$ cat src/rtl/pwm_tick_generator.sv
// PWM generator clocked by ticks derived from an asynchronous slow_clk.
// Duty updates are double-buffered and take effect only at a period boundary.
module pwm_tick_generator #(
  parameter int WIDTH       = 8,
  parameter int SYNC_STAGES = 2
) (
  input  logic             clk,
  input  logic             rst,
  input  logic             slow_clk,
  input  logic             enable,
  input  logic [WIDTH-1:0] duty_in,
  input  logic             duty_valid,
  output logic             duty_ready,
  output logic             pwm_out,
  output logic             period_start,
  output logic [WIDTH-1:0] duty_active
);

  localparam logic [WIDTH-1:0] CNT_MAX = '1;

  logic [SYNC_STAGES-1:0] sync_q;
  logic                   edge_q;
  logic                   tick;
  logic [WIDTH-1:0]       cnt;
  logic [WIDTH-1:0]       pend_val;
  logic                   pending;
  logic                   wrap;
  logic                   accept;
  logic                   apply;

  // slow_clk is treated purely as data; edge_q starts at 0 so a level that is
  // already high when reset releases still produces one tick.
  always_ff @(posedge clk or posedge rst) begin
    if (rst) begin
      sync_q <= '0;
      edge_q <= 1'b0;
    end else begin
      sync_q <= {sync_q[SYNC_STAGES-2:0], slow_clk};
      edge_q <= sync_q[SYNC_STAGES-1];
    end
  end

  assign tick = sync_q[SYNC_STAGES-1] & ~edge_q;
  assign wrap = enable & tick & (cnt == CNT_MAX);

  // Handshake: a duty transfers on any clk edge where duty_valid and
  // duty_ready are both high; duty_ready is low while one value is pending,
  // and duty_valid seen during that time is dropped, not queued.
  assign duty_ready = ~pending;
  assign accept     = duty_valid & ~pending;
  // When stopped there is no period to protect, so a pending duty lands at once.
  assign apply      = pending & (~enable | wrap);

  always_ff @(posedge clk or posedge rst) begin
    if (rst) begin
      cnt <= '0;
    end else if (!enable) begin
      cnt <= '0;
    end else if (tick) begin
      cnt <= cnt + 1'b1;
    end
  end

  always_ff @(posedge clk or posedge rst) begin
    if (rst) begin
      period_start <= 1'b0;
      pwm_out      <= 1'b0;
    end else begin
      period_start <= wrap;
      pwm_out      <= enable & (cnt < duty_active);
    end
  end

  // accept needs pending=0 and apply needs pending=1, so they never coincide.
  always_ff @(posedge clk or posedge rst) begin
    if (rst) begin
      pending     <= 1'b0;
      pend_val    <= '0;
      duty_active <= '0;
    end else if (accept) begin
      pending  <= 1'b1;
      pend_val <= duty_in;
    end else if (apply) begin
      pending     <= 1'b0;
      duty_active <= pend_val;
    end
  end

endmodule
$ cat config.mk
export PLATFORM = asap7
export DESIGN_NAME = pwm_tick_generator
export DESIGN_NICKNAME = d
export VERILOG_FILES = /design/src/rtl/pwm_tick_generator.sv
export SDC_FILE = /design/constraint.sdc
export NUM_CORES = 1
export LEC_CHECK = 0
export ABC_AREA = 1
export BUFFER_PORTS_ARGS = -buffer_cell BUFx2_ASAP7_75t_R
export CORE_MARGIN = 3
export CORE_UTILIZATION = 45
export CORNER = BC
export DETAILED_ROUTE_END_ITERATION = 10
export PLACE_DENSITY = 0.77
export SETUP_SLACK_MARGIN = 50.0
export SLEW_MARGIN = 5
export SYNTH_ARGS = -nofsm -noshare
export SYNTH_HDL_FRONTEND = slang
export SYNTH_SLANG_ARGS = --single-unit
$ cat constraint.sdc
# times in ps, capacitances in fF
create_clock -name clk -period 205 [get_ports clk]
set_clock_uncertainty 10 [all_clocks]
set_input_delay 41 -clock clk [delete_from_list [all_inputs] [get_ports clk]]
set_output_delay 41 -clock clk [all_outputs]
set_load 5 [all_outputs]
==> run metrics, run 1 <==
status finished, final reports clean; GR Overflow Total 0; Starting DRT DRC Count 59; global-route wire length before repair 794 um; Syn-to-layout area delta 43.3%; Nets 288; clk buf depth 2; die width 13.6 um; worst rel slew slack 0.782; Cell Count, Final, Fillers Out 330; Cell Area, Synth 25.8 um2; Seq/Total Area, Yosys 0.440; worst-skew pair later-pin latency 37 ps; CTS buffer count 5; die footprint 184 um2; post-synthesis area per instance 0.155 um2; hold depth 2; largest net degree at the start of global routing 31; # fillers 244; crit path max fanout 4; Yosys warning count 1; max_cap viols 0; Die Span Y 13.6 um; Root Buffer BUFx2; vias per std cell 5.28; All-Layer GR Usage 0.0342; sw power 0.286 mW; Clk pwr share 0.218; Residual DRC 0; antenna viol nets, final 0; final hold viol count 0; Gate power share 0.476; fin crit share 0.879; H-tree Lvls 2; Hold Crit Class input port to flop; Pre-Repair DR Iteration Count 3; Core Box Area 54.7 um2; most common cell after layout, fill and taps aside BUFx3; Critical Path Source Type flop; crit path from cnt[1]$_DFFE_PP0P_; power per cell area 21000 mW/mm2; most frequent cells in the layout 48 x BUFx3, 30 x DFFASRHQNx1, 30 x TIEHIx1; critical path class flop to flop; number of synthesized register bits 30; number of cells on the worst reg-to-reg path 8; Sum Neg Setup Slack 0 ps; GPL Wtd Cong 0.514; number of global-route vias before repair 1670; Final min period 180 ps; placed cell count 274; # setup viols final 0; DR WL/cell 1.51 um; CTS Sinks 30; Mapped Cells 167; Max VDD drop 0.00422 V; Worst-path clk slew 22 ps; Fin Hold WS 3.30 ps; CTS tree built; LEAKAGE 21.4 nW; Critical Path Sink Type flop; vias post-DR 1741; worst hold start slow_clk; Max Freq 5550 MHz; Pint 0.490 mW; Antenna Cells 0; Cell Rows 27; share of layout cells above drive strength 1 0.486; Final Max Tran Viols 0; Required @ worst endpoint 218 ps; post-synth cell types 31; Switching Fraction 0.369; io pins 24; Data arrival, critical path 193 ps; RSZ-0062 raised after global routing yes; sequential power share 0.306; Worst-Margin Slew 69.8 ps; half-perimeter wire length after placement 342 um; worst r2r src cnt[1]$_DFFE_PP0P_; Starting Density 0.472; Port-buffer cells 23; DRT Wirelength 499 um
worst paths after layout:
path	end	slack (ps)
min	sync_q[0]$_DFF_PP0_	3
min reg2reg	sync_q[1]$_DFF_PP0_	18
max	duty_active[0]$_DFFE_PP0P_	25
min in group asynchronous	sync_q[1]$_DFF_PP0_	16
max in group asynchronous	cnt[3]$_DFFE_PP0P_	150
max reg2reg	duty_active[0]$_DFFE_PP0P_	25
routing by layer:
layer | share of wire | wire, um | global-route usage
M4 | 0.11 | 54 | 0.0233
M2 | 0.32 | 160 | 0.0603
M5 | 0.028 | 14 | 0.00884
M7 | 0 | 0 | 0
M6 | 0 | 0 | 0
M3 | 0.54 | 270 | 0.0736
what timing repair did:
item | CTS | global route
hold buffers | 1 | 0
setup buffers | 37 | 9
endpoints found under the hold margin | 1 | 0
gates cloned | 1 | 0
gates resized for setup | 36 | 7
pin swaps | 12 | 8
setup endpoints to repair | 26 | 28
layout make-up:
class,count,area (um2),share of cell area
multi-input combinational,97,12.5,0.338
sequential,30,11.4,0.307
timing repair buffer,78,7.63,0.206
inverter,33,1.76,0.0477
tap,54,1.57,0.0426
tie,30,1.31,0.0355
clock buffer,8,0.846,0.0229
cells in the mapped netlist (all sizes together):
cell type / n / share of area
INV: 33 / 0.067
DFFASRHQN: 30 / 0.44
NAND2: 18 / 0.081
NOR2: 18 / 0.065
AO21: 12 / 0.041
OAI21: 12 / 0.054
NAND3: 11 / 0.073
BUF: 6 / 0.033
NOR3: 5 / 0.046
AND3: 4 / 0.014
AOI21: 4 / 0.018
MAJ: 3 / 0.015
AND2: 2 / 0.0068
OA21: 2 / 0.0079
XNOR2: 2 / 0.012
XOR2: 2 / 0.012
AND4: 1 / 0.0045
OA211: 1 / 0.0045
TIEHI: 1 / 0.0017
flip-flops by register name, indices dropped and copies added, names as in the netlist:
register,count
cnt,8
duty_active,8
pend_val,8
pwm_out,1
sync_q,2
period_start,1
edge_q,1
pending,1
cell families after synthesis:
family	synth area share
simple gates	0.291
compound gates	0.126
fa+ha+maj	0.0152
xor+xnor	0.0248
flops	0.440
other cells	0.00169
buf+inv	0.101
critical path, stage by stage, from the launching register on:
cell and delay (ps):
DFFASRHQNx1 47, BUFx3 18, NOR2x2 10, NAND2x2 13
NOR3x2 11, AOI21x1 15, BUFx3 20, OAI21x1 10
NAND2x2 9
power by group through the flow:
stage	clock, mW	combinational, mW	sequential, mW
6_report	0.169	0.370	0.238
5_1_grt	0.178	0.386	0.240
4_1_cts	0.171	0.349	0.238
3_5_place_dp	0	0.248	0.252
3_3_place_gp	0	0.246	0.251
2_1_floorplan	0	0.212	0.248
stage by stage:
step           setup WS, ps  power (mW)  area [um2]  utilization
2_1_floorplan          23.2       0.460        27.2            -
3_3_place_gp           13.2       0.497        30.2        0.551
3_5_place_dp           11.1       0.501        30.2        0.551
4_1_cts                28.8       0.758        35.8        0.654
5_1_grt                20.9       0.805        37.0        0.676
6_report               24.8       0.777        37.0        0.676
Power figures use the tool's default switching activity.
==> inputs of run 2 (changes only) <==
==> constraint.sdc (replaced) <==
# times in ps, capacitances in fF
create_clock -name clk -period 210 [get_ports clk]
set_clock_uncertainty 10 [all_clocks]
set_input_delay 42 -clock clk [delete_from_list [all_inputs] [get_ports clk]]
set_output_delay 42 -clock clk [all_outputs]
set_load 5 [all_outputs]
==> run metrics, run 2 (synthesis gave the netlist of run 1 again) <==
worst rel slew slack 0.790; clk buf depth 2; Max Freq 5560 MHz; DR WL/cell 1.49 um; most frequent cells in the layout 39 x BUFx3, 30 x DFFASRHQNx1, 30 x TIEHIx1; largest net degree at the start of global routing 31; Post-DP Area 30.1 um2; Final min period 180 ps; setup slack, reg-to-reg 30 ps; crit path from sync_q[1]$_DFF_PP0_; Starting Density 0.472; crit path max fanout 4; Worst-path clk slew 23 ps; Core Box Area 54.7 um2; Nets 277; Fin Hold WS 4.00 ps; power per cell area 19900 mW/mm2; Port-buffer cells 23; half-perimeter wire length after placement 345 um; GPL Wtd Cong 0.526; Starting DRT DRC Count 73; final instance area 35.1 um2; CTS Sinks 30; critical path endpoint duty_active[5]$_DFFE_PP0P_; antenna viol nets, final 0; footprint of the multi-input gates 12.0 um2; Antenna Cells 0; Sum Neg Setup Slack 0 ps; die width 13.6 um; Syn-to-layout area delta 36.0%; final hold viol count 0; vias per std cell 5.13; All-Layer GR Usage 0.0347; Critical Path Max Stage Delay 57 ps; CTS buffer count 5; # setup viols final 0; number of global-route vias before repair 1698; number of cells on the worst reg-to-reg path 7; critical path class flop to flop; share of layout cells above drive strength 1 0.445; Root Buffer BUFx2; Critical-path top delay cell DFFASRHQNx1; die footprint 184 um2; top flop regs cnt (8), duty_active (8), pend_val (8); Cell Count, Final, Fillers Out 319; DRT Wirelength 476 um; max_cap viols 0; Required @ worst endpoint 224 ps; # fillers 269; CTS tree built; FF-to-FF End duty_active[5]$_DFFE_PP0P_; placed cell count 273; vias post-DR 1637; worst r2r src sync_q[1]$_DFF_PP0_; LEAKAGE 19.1 nW; setup ws final 30.2 ps; pre-CTS setup slack 18.1 ps; io pins 24; Pre-Repair DR Iteration Count 2; Critical Path Sink Type flop; Hold Crit Class input port to flop; register area 11.4 um2; Worst-Margin Slew 67.2 ps; H-tree Lvls 2; Residual DRC 0; RSZ-0062 raised after global routing yes; Critical Path Source Type flop; worst-skew pair later-pin latency 38 ps; CP Cell Sequence NOR2x1 > INVx5 > NOR3x2 > AOI21x1 > BUFx3 > OAI21x1 > NAND2x2; global-route wire length before repair 798 um; GR Overflow Total 0; Data arrival, critical path 194 ps; most common cell after layout, fill and taps aside BUFx3; Final Max Tran Viols 0; Max VDD drop 0.00409 V; Cell Rows 27; status finished, final reports clean; fin crit share 0.856; Die Span Y 13.6 um
[run 2: layout make-up]
type,count,area share
clock buffer,7,0.0145
clock inverter,1,0.00208
inverter,33,0.0502
multi-input combinational,97,0.341
sequential,30,0.324
tap,54,0.0449
tie,30,0.0374
timing repair buffer,67,0.186
[run 2: layer usage]
layer | track usage | wire [um] | up-vias | part of all wire
M1 | - | - | 677 | -
M2 | 0.0583 | 148 | 869 | 0.31
M3 | 0.0759 | 257 | 72 | 0.54
M4 | 0.0235 | 55 | 19 | 0.12
M5 | 0.0108 | 15 | 0 | 0.032
M6 | 0 | 0 | 0 | 0
M7 | 0 | 0 | - | 0
[run 2: stage by stage]
| stage | util | power, mW |
|---|---|---|
| detailed placement | 0.549 | 0.489 |
| global route | 0.642 | 0.727 |
| global placement | 0.549 | 0.486 |
| floorplan | - | 0.450 |
| CTS | 0.631 | 0.689 |
| finish | 0.642 | 0.700 |
[run 2: worst min-delay path by stage]
stage                        start             endpoint  slack [ps]  depth (start not counted)
6_report                  slow_clk  sync_q[0]$_DFF_PP0_           4                          2
5_1_grt                   slow_clk  sync_q[0]$_DFF_PP0_           1                          2
4_1_cts                   slow_clk  sync_q[0]$_DFF_PP0_           2                          2
3_5_place_dp   sync_q[0]$_DFF_PP0_  sync_q[1]$_DFF_PP0_          21                          1
3_3_place_gp   sync_q[0]$_DFF_PP0_  sync_q[1]$_DFF_PP0_          21                          1
2_1_floorplan  sync_q[0]$_DFF_PP0_  sync_q[1]$_DFF_PP0_          21                          1
[run 2: repair_timing]
| item | 4_1_cts | 5_1_grt |
|---|---|---|
| hold endpoints to repair | 1 | 0 |
| endpoints found under the setup margin | 23 | 28 |
| gates resized for setup | 28 | 6 |
| cloned | 1 | 0 |
| setup buffers | 31 | 5 |
| hold buffers | 1 | 0 |
| pin swaps | 23 | 3 |
[run 2: power breakdown]
part | internal, mW | total [mW] | switching [mW]
logic | 0.170 | 0.346 | 0.175
clock network | 0.0466 | 0.122 | 0.0759
registers | 0.207 | 0.231 | 0.0241
total | 0.424 | 0.700 | 0.275
[run 2: critical path, delay by kind of cell (launching register included)]
kind / cells / cell delay, ps
DFF: 1 / 57
and+or+nand+nor: 3 / 41
buffers and inverters: 2 / 30
AOI/OAI and AO/OA: 2 / 26
